$ cat config.mk
export PLATFORM = ihp-sg13g2
export DESIGN_NAME = tpu_slot_timer
export DESIGN_NICKNAME = d
export VERILOG_FILES = /design/src/rtl/tpu_pkg.sv /design/src/rtl/tpu_prescaler.sv /design/src/rtl/tpu_slot_timer.sv
export SDC_FILE = /design/constraint.sdc
export NUM_CORES = 1
export LEC_CHECK = 0
export BUFFER_PORTS_ARGS = -buffer_cell sg13g2_buf_4
export CORE_ASPECT_RATIO = 1.5
export CORE_MARGIN = 20
export CORE_UTILIZATION = 45
export CTS_CLUSTER_DIAMETER = 50
export DETAILED_ROUTE_END_ITERATION = 12
export HOLD_SLACK_MARGIN = 0.08
export PLACE_DENSITY = 0.65
export SKIP_CTS_REPAIR_TIMING = 1
export SYNTH_ARGS = -nofsm -noshare
export SYNTH_HDL_FRONTEND = slang
export SYNTH_SLANG_ARGS = --single-unit
export TNS_END_PERCENT = 5
$ cat constraint.sdc
create_clock -name SYS_CLK -period 2.6 [get_ports SYS_CLK]
set_input_delay 0.13 -clock SYS_CLK [delete_from_list [all_inputs] [get_ports SYS_CLK]]
set_output_delay 0.13 -clock SYS_CLK [all_outputs]
set_load 0.005 [all_outputs]
$ cat src/rtl/tpu_pkg.sv
`default_nettype none
// ============================================================================
// Module  : tpu_pkg
// Brief   : Shared TPU widths, slot/timer types and register-map addresses.
// Revision: 1.0
// ============================================================================
package tpu_pkg;

  localparam int SLOT_W  = 8;
  localparam int TIMER_W = 16;

  typedef logic [SLOT_W-1:0]  slot_t;
  typedef logic [TIMER_W-1:0] tint_t;

  // Register-file map, shared with the TPU register file
  localparam logic [7:0] ADDR_TXSLOT    = 8'h20;
  localparam logic [7:0] ADDR_RXSLOT    = 8'h21;
  localparam logic [7:0] ADDR_TINT_LO   = 8'h22;
  localparam logic [7:0] ADDR_TINT_HI   = 8'h23;
  localparam logic [7:0] ADDR_TPUCTRL   = 8'h24;

endpackage
`default_nettype wire

$ cat src/rtl/tpu_prescaler.sv
`default_nettype none
// ============================================================================
// Module  : tpu_prescaler
// Brief   : Divides SYS_CLK into slot periods; tick marks the last cycle.
// Revision: 1.0
// ============================================================================
module tpu_prescaler #(
  parameter int CLKS_PER_SLOT = 100
) (
  input  logic SYS_CLK,
  input  logic RST,
  input  logic clr,
  output logic tick
);

  localparam int c_cnt_w = (CLKS_PER_SLOT > 1) ? $clog2(CLKS_PER_SLOT) : 1;
  localparam logic [c_cnt_w-1:0] c_last = c_cnt_w'(CLKS_PER_SLOT - 1);

  logic [c_cnt_w-1:0] r_cnt;

  always_ff @(posedge SYS_CLK) begin
    if (RST || clr) begin
      r_cnt <= '0;
    end else if (r_cnt == c_last) begin
      r_cnt <= '0;
    end else begin
      r_cnt <= r_cnt + c_cnt_w'(1);
    end
  end

  assign tick = (r_cnt == c_last);

endmodule
`default_nettype wire

$ cat src/rtl/tpu_slot_timer.sv
`default_nettype none
// ============================================================================
// Module  : tpu_slot_timer
// Brief   : TPU time base: slot counter, TX/RX slot events, timer interrupt.
// Revision: 1.0
// ============================================================================
module tpu_slot_timer
  import tpu_pkg::*;
#(
  parameter int CLKS_PER_SLOT = 100,
  parameter int NUM_SLOTS     = 256
) (
  input  logic  SYS_CLK,
  input  logic  RST,
  input  logic  RSTTPU,
  input  logic  TXSLOT_EN,
  input  logic  RXSLOT_EN,
  input  slot_t TX_SLOT,
  input  slot_t RX_SLOT,
  input  tint_t TIMER_INT_VALUE,
  input  logic  TIMERINTMSK,
  input  logic  INT_CLR,
  output slot_t TIME,
  output logic  SLOT_TICK,
  output logic  TX_START,
  output logic  RX_START,
  output logic  TX_ACTIVE,
  output logic  RX_ACTIVE,
  output logic  TPUINT_RF
);

  localparam slot_t c_last_slot = slot_t'(NUM_SLOTS - 1);

  logic               w_tick;
  slot_t              w_next_time;
  logic [TIMER_W:0]   w_cnt_inc;
  logic               w_int_run;
  logic               w_int_match;

  slot_t              r_time;
  tint_t              r_int_cnt;
  logic               r_slot_tick;
  logic               r_tx_start;
  logic               r_rx_start;
  logic               r_int_flag;

  tpu_prescaler #(
    .CLKS_PER_SLOT (CLKS_PER_SLOT)
  ) u_prescaler (
    .SYS_CLK (SYS_CLK),
    .RST     (RST),
    .clr     (RSTTPU),
    .tick    (w_tick)
  );

  assign w_next_time = (r_time == c_last_slot) ? '0 : r_time + slot_t'(1);

  // Extra bit keeps the >= compare exact even at the top of the 16-bit range
  assign w_cnt_inc   = {1'b0, r_int_cnt} + (TIMER_W + 1)'(1);
  assign w_int_run   = w_tick && (TIMER_INT_VALUE != '0);
  assign w_int_match = w_int_run && (w_cnt_inc >= {1'b0, TIMER_INT_VALUE});

  always_ff @(posedge SYS_CLK) begin
    if (RST || RSTTPU) begin
      r_time      <= '0;
      r_int_cnt   <= '0;
      r_slot_tick <= 1'b0;
      r_tx_start  <= 1'b0;
      r_rx_start  <= 1'b0;
      r_int_flag  <= 1'b0;
    end else begin
      r_slot_tick <= w_tick;
      r_tx_start  <= w_tick && TXSLOT_EN && (w_next_time == TX_SLOT);
      r_rx_start  <= w_tick && RXSLOT_EN && (w_next_time == RX_SLOT);

      if (w_tick) begin
        r_time <= w_next_time;
      end

      if (w_int_run) begin
        r_int_cnt <= w_int_match ? '0 : w_cnt_inc[TIMER_W-1:0];
      end

      // A set in the same cycle as a clear wins so no event is lost
      if (w_int_match && TIMERINTMSK) begin
        r_int_flag <= 1'b1;
      end else if (INT_CLR) begin
        r_int_flag <= 1'b0;
      end
    end
  end

  assign TIME      = r_time;
  assign SLOT_TICK = r_slot_tick;
  assign TX_START  = r_tx_start;
  assign RX_START  = r_rx_start;
  assign TPUINT_RF = r_int_flag;
  assign TX_ACTIVE = TXSLOT_EN && (r_time == TX_SLOT);
  assign RX_ACTIVE = RXSLOT_EN && (r_time == RX_SLOT);

endmodule
`default_nettype wire

$ cat ihp-sg13g2_excerpts/config.mk
# Some lines of ihp-sg13g2/config.mk
# A value set with ?= is a default, which the design's own settings replace.
export DONT_USE_CELLS += \
sg13g2_lgcp_1 \
sg13g2_sighold \
sg13g2_slgcp_1 \
sg13g2_dfrbp_2
export CORE_MARGIN ?= 17.5
export PLACE_DENSITY ?= 0.65
export MIN_ROUTING_LAYER    ?= Metal2
export MAX_ROUTING_LAYER    ?= Metal5
$ cat ihp-sg13g2_excerpts/tech.lef
# Some lines of ihp-sg13g2/lef/sg13g2_tech.lef
LAYER Metal2
  TYPE ROUTING ;
  DIRECTION VERTICAL ;
  PITCH 0.48 ;
  WIDTH 0.20 ;
END Metal2
LAYER Metal3
  TYPE ROUTING ;
  DIRECTION HORIZONTAL ;
  PITCH 0.42 ;
  WIDTH 0.20 ;
END Metal3
LAYER Metal4
  TYPE ROUTING ;
  DIRECTION VERTICAL ;
  PITCH 0.48 ;
  WIDTH 0.20 ;
END Metal4
LAYER Metal5
  TYPE ROUTING ;
  DIRECTION HORIZONTAL ;
  PITCH 0.42 ;
  WIDTH 0.20 ;
END Metal5
# Some lines of ihp-sg13g2/lef/sg13g2_stdcell.lef
SITE CoreSite
  CLASS CORE ;
  SIZE 0.48 BY 3.78 ;
END CoreSite
$ cat ihp-sg13g2_excerpts/setRC.tcl
# Some lines of ihp-sg13g2/setRC.tcl
# Resistance in kohm and capacitance in pF, per um of wire. Final timing uses extracted values instead.
set_layer_rc -layer Metal2 -resistance 2.53519E-03 -capacitance 1.69121E-04
set_layer_rc -layer Metal3 -resistance 1.54329E-03 -capacitance 1.82832E-04
set_layer_rc -layer Metal4 -resistance 6.31424E-04 -capacitance 1.66454E-04
set_layer_rc -layer Metal5 -resistance 6.84051E-04 -capacitance 8.57431E-05
set_wire_rc -signal -resistance 2.07259E-03 -capacitance 1.73072E-04
set_wire_rc -clock -resistance 2.48603E-03 -capacitance 1.44812E-04
$ cat ihp-sg13g2_excerpts/cells.lib
/* Excerpt of the cell library that the flow read, with its values unchanged. Cells: for some kinds
   of gate, the type with the most instances after synthesis (run 1). It also covers part of the
   worst setup path after layout (run 1). Some of that path's arcs have their delay table, with only
   the index points near the path's slews and loads. Where several tables fit an arc's edges, the
   slowest sets its delay; tables that set no delay on this path are left out. The other tables are
   samples, cut to their first index points. Other cells, attributes and tables are omitted. */
/* ihp-sg13g2/lib/sg13g2_stdcell_typ_1p20V_25C.lib */
library (sg13g2_stdcell_typ_1p20V_25C) {
  delay_model : table_lookup;
  capacitive_load_unit (1,pf);
  leakage_power_unit : "1pW";
  time_unit : "1ns";
  voltage_unit : "1V";
  nom_temperature : 25;
  nom_voltage : 1.2;
  operating_conditions (sg13g2_stdcell_typ_1p20V_25C) {
    process : 1;
    temperature : 25;
    voltage : 1.2;
  }
  power_lut_template (POWER_7x7ds1) {
    variable_1 : input_transition_time;
    variable_2 : total_output_net_capacitance;
  }
  lu_table_template (TIMING_DELAY_7x7ds1) {
    variable_1 : input_net_transition;
    variable_2 : total_output_net_capacitance;
  }
  power_lut_template (passive_POWER_7x1ds1) {
    variable_1 : input_transition_time;
  }
  cell (sg13g2_a221oi_1) {
    area : 14.5152;
    pin (Y) {
      direction : "output";
      function : "!((A1*A2)+(B1*B2)+C1)";
      max_capacitance : 0.3;
      timing () {
        related_pin : "A2";
        timing_sense : negative_unate;
        timing_type : combinational;
        when : "(A1 * !B1 * !B2 * !C1)";
        cell_fall (TIMING_DELAY_7x7ds1) {
          index_1 ("0.174, 0.3294");
          index_2 ("0.001, 0.0234");
          values ( \
            "0.112074, 0.226075", \
            "0.147756, 0.282244" \
          );
        }
      }
    }
    pin (A1) {
      direction : "input";
      capacitance : 0.00296655;
    }
    pin (A2) {
      direction : "input";
      capacitance : 0.00300247;
    }
    pin (B1) {
      direction : "input";
      capacitance : 0.00292453;
    }
    pin (B2) {
      direction : "input";
      capacitance : 0.00302059;
    }
    pin (C1) {
      direction : "input";
      capacitance : 0.0028559;
    }
  }
  cell (sg13g2_buf_1) {
    area : 7.2576;
    pin (X) {
      direction : "output";
      function : "A";
      max_capacitance : 0.3;
      timing () {
        related_pin : "A";
        timing_sense : positive_unate;
        timing_type : combinational;
        cell_fall (TIMING_DELAY_7x7ds1) {
          index_1 ("0.0186, 0.0966, 0.174");
          index_2 ("0.0234, 0.039, 0.0648");
          values ( \
            "0.107891, 0.142774, 0.200168", \
            "0.142136, 0.177085, 0.234525", \
            "0.163464, 0.198522, 0.256115" \
          );
        }
      }
    }
    pin (A) {
      direction : "input";
      capacitance : 0.00226339;
    }
  }
  cell (sg13g2_dfrbpq_1) {
    area : 48.9888;
    cell_leakage_power : 510.516;
    pin (Q) {
      direction : "output";
      function : "IQ";
      max_capacitance : 0.3;
      timing () {
        related_pin : "CLK";
        timing_sense : non_unate;
        timing_type : rising_edge;
        cell_rise (TIMING_DELAY_7x7ds1) {
          index_1 ("0.0186, 0.0966");
          index_2 ("0.001, 0.0234, 0.039");
          values ( \
            "0.156312, 0.221556, 0.264872", \
            "0.193883, 0.259702, 0.303134" \
          );
        }
      }
    }
    pin (CLK) {
      direction : "input";
      capacitance : 0.00276968;
      internal_power () {
        rise_power (passive_POWER_7x1ds1) {
          index_1 ("0.0186, 0.0966");
          values ( \
            "0.0110468, 0.0106605" \
          );
        }
      }
    }
    pin (D) {
      direction : "input";
      capacitance : 0.00141962;
    }
    pin (RESET_B) {
      direction : "input";
      capacitance : 0.00508666;
    }
    ff (IQ,IQN) {
      clear : "RESET_B'";
      clocked_on : "CLK";
      next_state : "D";
    }
  }
  cell (sg13g2_inv_1) {
    area : 5.4432;
    cell_leakage_power : 63.0032;
    pin (Y) {
      direction : "output";
      function : "!(A)";
      max_capacitance : 0.3;
    }
    pin (A) {
      direction : "input";
      capacitance : 0.00286745;
    }
  }
  cell (sg13g2_nand2_1) {
    area : 7.2576;
    cell_leakage_power : 81.2456;
    pin (Y) {
      direction : "output";
      function : "!(A*B)";
      max_capacitance : 0.3;
      internal_power () {
        related_pin : "B";
        rise_power (POWER_7x7ds1) {
          index_1 ("0.0186, 0.0966, 0.174");
          index_2 ("0.001, 0.0234");
          values ( \
            "0.00191815, 0.00206323", \
            "0.00176814, 0.00192937", \
            "0.00188254, 0.00186873" \
          );
        }
      }
    }
    pin (A) {
      direction : "input";
      capacitance : 0.00288593;
    }
    pin (B) {
      direction : "input";
      capacitance : 0.00297812;
    }
  }
  cell (sg13g2_nand2b_2) {
    area : 14.5152;
    pin (Y) {
      direction : "output";
      function : "!(!A_N*B)";
      max_capacitance : 0.6;
      timing () {
        related_pin : "A_N";
        timing_sense : positive_unate;
        timing_type : combinational;
        cell_fall (TIMING_DELAY_7x7ds1) {
          index_1 ("0.0966, 0.174, 0.3294");
          index_2 ("0.001, 0.0468");
          values ( \
            "0.122387, 0.226631", \
            "0.148539, 0.254066", \
            "0.18721, 0.295218" \
          );
        }
      }
    }
    pin (A_N) {
      direction : "input";
      capacitance : 0.00219968;
    }
    pin (B) {
      direction : "input";
      capacitance : 0.00561566;
    }
  }
  cell (sg13g2_nand4_1) {
    area : 10.8864;
    pin (Y) {
      direction : "output";
      function : "!(A*B*C*D)";
      max_capacitance : 0.3;
      timing () {
        related_pin : "A";
        timing_sense : negative_unate;
        timing_type : combinational;
        cell_fall (TIMING_DELAY_7x7ds1) {
          index_1 ("0.0186, 0.0966, 0.174");
          index_2 ("0.001, 0.0234");
          values ( \
            "0.0571422, 0.23621", \
            "0.0832838, 0.269501", \
            "0.101703, 0.302745" \
          );
        }
      }
    }
    pin (A) {
      direction : "input";
      capacitance : 0.00287103;
    }
    pin (B) {
      direction : "input";
      capacitance : 0.00301034;
    }
    pin (C) {
      direction : "input";
      capacitance : 0.00302907;
    }
    pin (D) {
      direction : "input";
      capacitance : 0.00299934;
    }
  }
  cell (sg13g2_nor2_1) {
    area : 7.2576;
    cell_leakage_power : 82.9235;
    pin (Y) {
      direction : "output";
      function : "!(A+B)";
      max_capacitance : 0.3;
    }
    pin (A) {
      direction : "input";
      capacitance : 0.00304068;
    }
    pin (B) {
      direction : "input";
      capacitance : 0.00291906;
    }
  }
  cell (sg13g2_nor3_2) {
    area : 16.3296;
    pin (Y) {
      direction : "output";
      function : "!(A+B+C)";
      max_capacitance : 0.6;
      timing () {
        related_pin : "B";
        timing_sense : negative_unate;
        timing_type : combinational;
        cell_fall (TIMING_DELAY_7x7ds1) {
          index_1 ("0.174, 0.3294");
          index_2 ("0.001, 0.0468, 0.078");
          values ( \
            "0.0680966, 0.161696, 0.204908", \
            "0.0881933, 0.215769, 0.270692" \
          );
        }
      }
    }
    pin (A) {
      direction : "input";
      capacitance : 0.00575969;
    }
    pin (B) {
      direction : "input";
      capacitance : 0.0057518;
    }
    pin (C) {
      direction : "input";
      capacitance : 0.00557185;
    }
  }
  cell (sg13g2_nor4_2) {
    area : 21.7728;
    pin (Y) {
      direction : "output";
      function : "!(A+B+C+D)";
      max_capacitance : 0.6;
      timing () {
        related_pin : "A";
        timing_sense : negative_unate;
        timing_type : combinational;
        cell_rise (TIMING_DELAY_7x7ds1) {
          index_1 ("0.0966, 0.174");
          index_2 ("0.001, 0.0468, 0.078");
          values ( \
            "0.13666, 0.41212, 0.597162", \
            "0.153314, 0.431654, 0.616906" \
          );
        }
      }
    }
    pin (A) {
      direction : "input";
      capacitance : 0.00575888;
    }
    pin (B) {
      direction : "input";
      capacitance : 0.00571716;
    }
    pin (C) {
      direction : "input";
      capacitance : 0.00567206;
    }
    pin (D) {
      direction : "input";
      capacitance : 0.00553397;
    }
  }
}
# Cells and area after synthesis (run 1), for the excerpt's cell types
# synth_cell_usage
lib_cell,count,total_area_um2
dfrbpq_1,35,1714.6
nand2_1,29,210.5
nor2_1,28,203.2
inv_1,25,136.1
nand4_1,16,174.2
buf_1,13,94.3
nor3_2,10,163.3
a221oi_1,6,87.1
nor4_2,2,43.5
nand2b_2,1,14.5
types not in the excerpt (27),247,2960.7
all cells,412,5802.0

# Slew, load and delay along the final worst setup path (run 1)
# Loads are pin plus wire capacitance. Wire resistance can move a delay away from a plain table lookup.
# layout_launch
path_type,register to register
launch_clock_arrival_ns,0.2201
# layout_arcs
lib_cell,pins,edges,input_wire_delay_ns,input_slew_ns,output_load_pF,arc_delay_ns
dfrbpq_1,CLK to Q,rise to rise,0.0000,0.0391,0.0307,0.2516
nand4_1,A to Y,rise to fall,0.0003,0.1301,0.0034,0.1123
buf_1,A to X,fall to fall,0.0000,0.0909,0.0402,0.1764
buf_1,A to X,fall to fall,0.0016,0.1296,0.0309,0.1678
nor4_2,A to Y,fall to rise,0.0006,0.1022,0.0180,0.2401
nand2_1,A to Y,rise to fall,0.0001,0.2432,0.0106,0.1391
a221oi_1,A2 to Y,fall to rise,0.0002,0.1073,0.0091,0.2243
a221oi_1,A2 to Y,rise to fall,0.0002,0.1769,0.0068,0.1425
nand2b_2,A_N to Y,fall to fall,0.0001,0.1015,0.0188,0.1646
a21oi_2,A1 to Y,fall to rise,0.0002,0.0966,0.0271,0.1490
buf_1,A to X,rise to rise,0.0005,0.1528,0.0551,0.2529
nor3_2,B to Y,rise to fall,0.0010,0.2289,0.0029,0.0795
# layout_capture
arrival_ns,2.3246
required_time_ns,2.6997
path_slack_ns,0.3752

==> impl_summary.txt, run 1 <==
----------------------------------------------------
[Run status]
  Status ... completed

[Detailed routing]
  Antenna violation net count after detailed routing ... 0
  DRC violations left ... 0
  Count of routing violations after the opening detailed-route iteration ... 201
  Number of vias per cell ... 6.06
  Detail-routed net length per standard cell ... 23.5 um
  Total via count after detailed routing ... 3007
  Drt total wl ... 11700 um
  1st-pass router iterations ... 4

[GRT]
  Wire length of the first global-routing pass ... 18000 um
  Global-route total usage across every layer ... 0.0686
  Total congestion overflow ... 0
  Pin count of the biggest net entering global routing ... 9
  Antenna violations before repair ... 0
  Number of global-route vias before repair ... 2800

[Floorplanning]
  Horiz. Die Dim ... 133 um
  Number of primary I/O pins ... 53
  Standard-cell rows ... 36
  Initial standard-cell utilization of the core ... 0.463
  Die Outline Area ... 0.0238 mm2
  Placeable core region ... 0.0125 mm2
  Tapcell Cnt ... 0
  Die Y ... 179 um

[STA]
  Least-Margin Pin Slew ... 0.406 ns
  Headroom to the max-slew limit ... 0.838
  Final Hold Vio Count ... 0
  Setup Total Neg Slack ... 0 ns
  Fmax ... 449 MHz
  Skew final ... 0.00425 ns
  Final worst path period share ... 0.856
  Pins over their slew limit ... 0
  Unrepaired setup endpoints after global routing ... no
  Final critical path time including I/O delays and setup ... 2.22 ns
  Pins over their fanout limit ... 0
  Final-report setup violation count ... 0

[Clock network]
  TritonCTS clock tree ... done
  Clk slew on worst S/H paths ... 0.04 ns
  Clock latency of the later-clocked register in the worst-skew pair ... 0.22 ns
  Number of H-tree branching levels ... 3
  Number of buffers added by the clock tree synthesis step ... 9
  Longest Clk Path Bufs ... 2
  Num Clock Sinks ... 35
  Library cell used as clock root buffer ... sg13g2_buf_4

[Synth]
  Combined area of all synthesized cells ... 0.00580 mm2
  Number of synthesis warnings ... 1
  Ranking of synthesized cells by area ... sg13g2_dfrbpq_1, sg13g2_xnor2_1, sg13g2_xor2_1
  Proportion of synthesized chip area in sequential cells ... 0.296
  Number of instances in the synthesized netlist ... 412
  Dominant cell type by area after synthesis ... sg13g2_dfrbpq_1
  Area share of the leading cell type in the synthesized netlist ... 0.296
  Synthesized area per cell ... 14.1 um2
  Yosys reg bits ... 35
  Most common flop cell mapped by yosys ... sg13g2_dfrbpq_1
  Distinct cells, synth ... 37

[Place]
  Quantity of I/O buffers inserted on ports ... 52
  Placed Cells ... 481
  Dpl hpwl ... 9730 um
  Routability congestion estimate ... 0.521

[Power]
  Leakage power ... 396 nW
  Pwr Density ... 166 mW/mm2
  VDD IR-drop max ... 5.69 mV

[Finish]
  Non-filler instance count after layout ... 496
  Top library cells by usage in the layout, fill and taps aside ... sg13g2_buf_4, sg13g2_dfrbpq_1, sg13g2_tiehi, sg13g2_inv_1, sg13g2_nand2_1
  Area delta synth->final ... 12.8%
  Final net count ... 532
  Ratio of cells with drive above 1 in the final layout ... 0.157
  Number of fillers in the final layout ... 780
  Final antenna diode count ... 0
  Commonest non-fill, non-tap cell in the layout ... sg13g2_buf_4

[Min path]
  Worst Hold Launch ... TIMERINTMSK
  Worst hold-check path type ... in -> reg

[Critical path]
  Crit start category ... flip-flop
  RR Startpoint ... r_int_cnt[0]$_SDFFE_PP0P_
  Start point of the critical path ... r_int_cnt[0]$_SDFFE_PP0P_
  Data required time at the worst endpoint ... 2.70 ns
  Critical path capture point type ... flip-flop
  Critical Path Fanout Max ... 8
  Worst path arrival time ... 2.32 ns
  Worst Path Class, Setup ... reg -> reg

[Flow run]
  Number of max-cap violations ... 0

----------------------------------------------------
[path summary, 6_finish.rpt]
| path | end | slack (ns) | depth (start not counted) |
|---|---|---|---|
| setup reg to reg | r_int_cnt[2]$_SDFFE_PP0P_ | 0.38 | 11 |
| setup / recovery | r_int_cnt[2]$_SDFFE_PP0P_ | 0.38 | 11 |
| hold / removal | TPUINT_RF$_SDFFE_PP0P_ | 0.11 | 3 |
| hold reg to reg | u_prescaler.r_cnt[0]$_SDFF_PP0_ | 0.28 | 1 |
[registers in the layout, summed over array words and instances, names as in the netlist]
signal,flops
TX_START,1
TPUINT_RF,1
r_int_cnt,16
u_prescaler.r_cnt,7
SLOT_TICK,1
RX_START,1
TIME,8
[routing by layer]
metal | global-route usage | wire length [um]
Metal2 | 0.200 | 6620
Metal3 | 0.0900 | 4570
Metal4 | 0 | 462
Metal5 | 0 | 0
[critical path, stage by stage, from the launching register on]
cell             delay (ns)
sg13g2_dfrbpq_1        0.25
sg13g2_nand4_1         0.11
sg13g2_buf_1           0.18
sg13g2_buf_1           0.17
sg13g2_nor4_2          0.24
sg13g2_nand2_1         0.14
sg13g2_a221oi_1        0.22
sg13g2_a221oi_1        0.14
sg13g2_nand2b_2        0.16
sg13g2_a21oi_2         0.15
sg13g2_buf_1           0.25
sg13g2_nor3_2          0.08
[stage by stage]
| step | hold WS, ns | util | area [um2] | worst slack (ns) | power [mW] |
|---|---|---|---|---|---|
| after floorplan | 0.228 | - | 6050 | 0.931 | 0.784 |
| after global placement | 0.264 | 0.508 | 6370 | 0.553 | 0.832 |
| after detailed placement | 0.274 | 0.508 | 6370 | 0.444 | 0.833 |
| after CTS | 0.0717 | 0.521 | 6530 | 0.426 | 1.10 |
| after global routing | 0.112 | 0.522 | 6540 | 0.190 | 1.13 |
| final | 0.110 | 0.522 | 6540 | 0.375 | 1.09 |
[power by group]
group / internal [mW] / switching, mW / total (mW)
combinational: 0.0496 / 0.0482 / 0.0978
sequential: 0.728 / 0.000697 / 0.729
clock: 0.132 / 0.130 / 0.263
total: 0.910 / 0.179 / 1.09
[final cells by class]
class	instances	area, um2	share of cell area
clock inverters	5	27.2	0.00416
multi-input cells	312	3350	0.512
flip-flops and latches	35	1710	0.262
tie cells	35	254	0.0388
clock buffers	9	131	0.0200
repair buffers	75	931	0.142
inverters	25	136	0.0208
[synth_stat cells, types with 4 or more instances]
master           instances
sg13g2_dfrbpq_1         35
sg13g2_nand2_1          29
sg13g2_nor2_1           28
sg13g2_inv_1            25
sg13g2_o21ai_1          24
sg13g2_xnor2_1          23
sg13g2_xor2_1           23
sg13g2_a21oi_1          19
sg13g2_nor4_1           19
sg13g2_nand3_1          16
sg13g2_nand4_1          16
sg13g2_nor3_1           16
sg13g2_buf_1            13
sg13g2_nand2b_1         13
sg13g2_a22oi_1          11
sg13g2_buf_4            11
sg13g2_nor2b_1          10
sg13g2_nor3_2           10
sg13g2_and2_1            9
sg13g2_or2_1             8
sg13g2_buf_2             7
sg13g2_a221oi_1          6
sg13g2_mux2_1            6
sg13g2_a21o_1            5
sg13g2_and3_1            4
sg13g2_buf_16            4
sg13g2_buf_8             4
sg13g2_nand3b_1          4
[cell families (layout without fill, tap and decap cells)]
group | count (synthesis) | count (layout) | share of synthesized area
simple gates | 194 | 194 | 0.327
other cells | 1 | 35 | 0.00125
flops | 35 | 35 | 0.296
buf+inv | 64 | 114 | 0.126
xor+xnor | 46 | 46 | 0.115
mux | 6 | 6 | 0.0188
compound gates | 66 | 66 | 0.116
Note: power is estimated with default switching activity, not from simulation.
==> inputs of run 2 (changes only) <==
--- a/config.mk
+++ b/config.mk
@@ -13,6 +13,7 @@
 export DETAILED_ROUTE_END_ITERATION = 12
 export HOLD_SLACK_MARGIN = 0.08
 export PLACE_DENSITY = 0.65
+export RECOVER_POWER = 25
 export SKIP_CTS_REPAIR_TIMING = 1
 export SYNTH_ARGS = -nofsm -noshare
 export SYNTH_HDL_FRONTEND = slang
==> impl_summary.txt, run 2 (same netlist as run 1, synthesis figures left out) <==
----------------------------------------------------
[Clock network]
  Num Clock Sinks ... 35 (unchanged)
  TritonCTS clock tree ... done (unchanged)
  Number of H-tree branching levels ... 3 (unchanged)
  Longest Clk Path Bufs ... 2 (unchanged)
  Clk slew on worst S/H paths ... 0.04 ns (about the same)
  Clock latency of the later-clocked register in the worst-skew pair ... 0.22 ns (about the same)
  Library cell used as clock root buffer ... sg13g2_buf_4 (unchanged)
  Number of buffers added by the clock tree synthesis step ... 9 (unchanged)

[Power]
  Fraction of power spent switching nets ... 0.164 (about the same)
  Internal power ... 910 uW (about the same)
  Net switching power figure ... 179 uW (about the same)
  Part of the power in combinational logic ... 0.090 (about the same)
  Leakage power ... 395 nW (was 396 nW)
  Sequential cell fraction of total power ... 0.669 (about the same)
  Clock share of power ... 0.241 (about the same)
  VDD IR-drop max ... 5.70 mV (was 5.69 mV)
  Pwr Density ... 166 mW/mm2 (about the same)

[Critical path]
  Worst stage delay on the critical path ... 0.25 ns (about the same)
  Data required time at the worst endpoint ... 2.70 ns (about the same)
  Worst Path Class, Setup ... reg -> reg (unchanged)
  Cell at the slowest stage of the critical path ... sg13g2_dfrbpq_1 (unchanged)
  Cell count of the worst reg-to-reg path ... 11 (unchanged)
  Critical path capture point type ... flip-flop (unchanged)
  Category of cells accounting for the largest share of critical-path delay ... simple AND/OR/NAND/NOR gates (unchanged)
  Worst path arrival time ... 2.32 ns (about the same)
  Crit start category ... flip-flop (unchanged)
  Start point of the critical path ... r_int_cnt[0]$_SDFFE_PP0P_ (unchanged)
  Flop2flop setup slack ... 0.38 ns (about the same)
  Worst-path cell chain ... nand4_1, buf_1, buf_1, nor4_2, nand2_1, a221oi_1, a221oi_1, nand2b_2, a21oi_2, buf_1, nor3_2 (unchanged)
  RR Startpoint ... r_int_cnt[0]$_SDFFE_PP0P_ (unchanged)
  Endpoint of the most critical register-to-register path ... r_int_cnt[2]$_SDFFE_PP0P_ (unchanged)
  Most common cell on crit path ... sg13g2_buf_1 (unchanged)
  Critical Path Fanout Max ... 8 (unchanged)
  Setup crit end ... r_int_cnt[2]$_SDFFE_PP0P_ (unchanged)
  Count of buffering cells on the critical path with inverters included ... 3 (unchanged)
  Number of cells on the critical path ... 11 (unchanged)

[Detailed routing]
  Count of routing violations after the opening detailed-route iteration ... 233 (was 201)
  Number of vias per cell ... 6.11 (was 6.06)
  DRC violations left ... 0 (unchanged)
  Antenna violation net count after detailed routing ... 0 (unchanged)
  Total via count after detailed routing ... 3033 (was 3007)
  Drt total wl ... 11700 um (about the same)
  1st-pass router iterations ... 4 (unchanged)
  Detail-routed net length per standard cell ... 23.5 um (about the same)

[Floorplanning]
  Initial standard-cell utilization of the core ... 0.463 (unchanged)
  Horiz. Die Dim ... 133 um (unchanged)
  Die Outline Area ... 0.0238 mm2 (unchanged)
  Tapcell Cnt ... 0 (unchanged)
  Die Y ... 179 um (unchanged)
  Number of primary I/O pins ... 53 (unchanged)
  Standard-cell rows ... 36 (unchanged)
  Placeable core region ... 0.0125 mm2 (unchanged)

[Min path]
  Worst hold-check path type ... in -> reg (unchanged)

[STA]
  Setup Total Neg Slack ... 0 ns (unchanged)
  Skew final ... 0.00398 ns (was 0.00425 ns)
  Unrepaired setup endpoints after global routing ... no (unchanged)
  Pins over their fanout limit ... 0 (unchanged)
  Hold WS ... 0.114 ns (was 0.110 ns)
  Final critical path time including I/O delays and setup ... 2.22 ns (about the same)
  Fmax ... 450 MHz (was 449 MHz)
  Final-report setup violation count ... 0 (unchanged)
  Final Hold Vio Count ... 0 (unchanged)
  Final worst path period share ... 0.854 (was 0.856)
  Headroom to the max-slew limit ... 0.837 (was 0.838)
  Pins over their slew limit ... 0 (unchanged)
  Least-Margin Pin Slew ... 0.410 ns (was 0.406 ns)

[Finish]
  Storage element area ... 0.00171 mm2 (unchanged)
  Final antenna diode count ... 0 (unchanged)
  Number of fillers in the final layout ... 780 (unchanged)
  Ratio of cells with drive above 1 in the final layout ... 0.139 (was 0.157)
  Final net count ... 532 (unchanged)
  Flip-flop count of the largest register after layout ... 16 (unchanged)
  Register containing the most flip-flops in the final layout ... r_int_cnt (unchanged)
  Commonest non-fill, non-tap cell in the layout ... sg13g2_buf_4 (unchanged)
  Area delta synth->final ... 12.8% (unchanged)
  Top library cells by usage in the layout, fill and taps aside ... sg13g2_buf_4, sg13g2_dfrbpq_1, sg13g2_tiehi, sg13g2_inv_1, sg13g2_nand2_1 (unchanged)
  Total area of multi-input combinational cells ... 0.00335 mm2 (unchanged)

[GRT]
  Number of global-route vias before repair ... 2800 (unchanged)
  Wire length of the first global-routing pass ... 18000 um (unchanged)
  Total congestion overflow ... 0 (unchanged)
  Antenna violations before repair ... 0 (unchanged)
  Pin count of the biggest net entering global routing ... 9 (unchanged)
  Global-route total usage across every layer ... 0.0686 (unchanged)

[Run status]
  Status ... completed (unchanged)

[Place]
  Quantity of I/O buffers inserted on ports ... 52 (unchanged)
  Dpl hpwl ... 9730 um (unchanged)
  Routability congestion estimate ... 0.521 (unchanged)

[Flow run]
  Number of max-cap violations ... 0 (unchanged)

----------------------------------------------------
-- run 2: cell types whose count changed in the layout (fill, tap and decap cells not counted), sizes merged --
| cell | change |
|---|---|
| buf | -9 |
| dlygate4sd2 | +9 |
-- run 2: how the worst min path moves through the flow --
stage	from	to	cells after the start
CTS	TXSLOT_EN	TX_START$_SDFF_PP0_	3
global route	INT_CLR	TPUINT_RF$_SDFFE_PP0P_	3
finish	TIMERINTMSK	TPUINT_RF$_SDFFE_PP0P_	3
global placement	u_prescaler.r_cnt[0]$_SDFF_PP0_	u_prescaler.r_cnt[0]$_SDFF_PP0_	1
floorplan	TXSLOT_EN	TX_START$_SDFF_PP0_	2
detailed placement	u_prescaler.r_cnt[0]$_SDFF_PP0_	u_prescaler.r_cnt[0]$_SDFF_PP0_	1
-- run 2: power by group through the flow --
stage / Clock, mW / Sequential (mW) / Combinational, mW
floorplan: 0 / 0.738 / 0.0460
global placement: 0 / 0.738 / 0.0943
detailed placement: 0 / 0.738 / 0.0956
CTS: 0.275 / 0.729 / 0.0959
global route: 0.295 / 0.728 / 0.107
finish: 0.263 / 0.729 / 0.0977
-- run 2: layout make-up --
cell class                 count  share of cell area
sequential                    35               0.262
inverter                      25              0.0208
timing repair buffer          75               0.142
clock inverter                 5             0.00416
multi-input combinational    312               0.512
tie                           35              0.0388
clock buffer                   9              0.0200
-- run 2: worst register-to-register path, delay by kind of cell (launching register included) --
kind | cells | stage delay (ns)
flip-flops | 1 | 0.25
buffers and inverters | 3 | 0.59
AND/OR/NAND/NOR | 5 | 0.73
AO/OA/AOI/OAI | 3 | 0.51
-- run 2: through the flow --
stage,setup WS [ns],cell area (um2),std cells,power [mW],utilization
after floorplan,0.931,6050,446,0.784,-
after global placement,0.553,6370,481,0.832,0.508
after detailed placement,0.444,6370,481,0.833,0.508
after CTS,0.426,6530,495,1.10,0.521
after global routing,0.190,6540,496,1.13,0.522
final,0.380,6540,496,1.09,0.522
-- run 2: routing by layer --
metal | part of all wire | up-vias | GRT usage | routed length [um]
Metal1 | - | 1581 | - | -
Metal2 | 0.57 | 1360 | 0.200 | 6600
Metal3 | 0.39 | 92 | 0.0900 | 4570
Metal4 | 0.042 | 0 | 0 | 490
Metal5 | 0 | - | 0 | 0
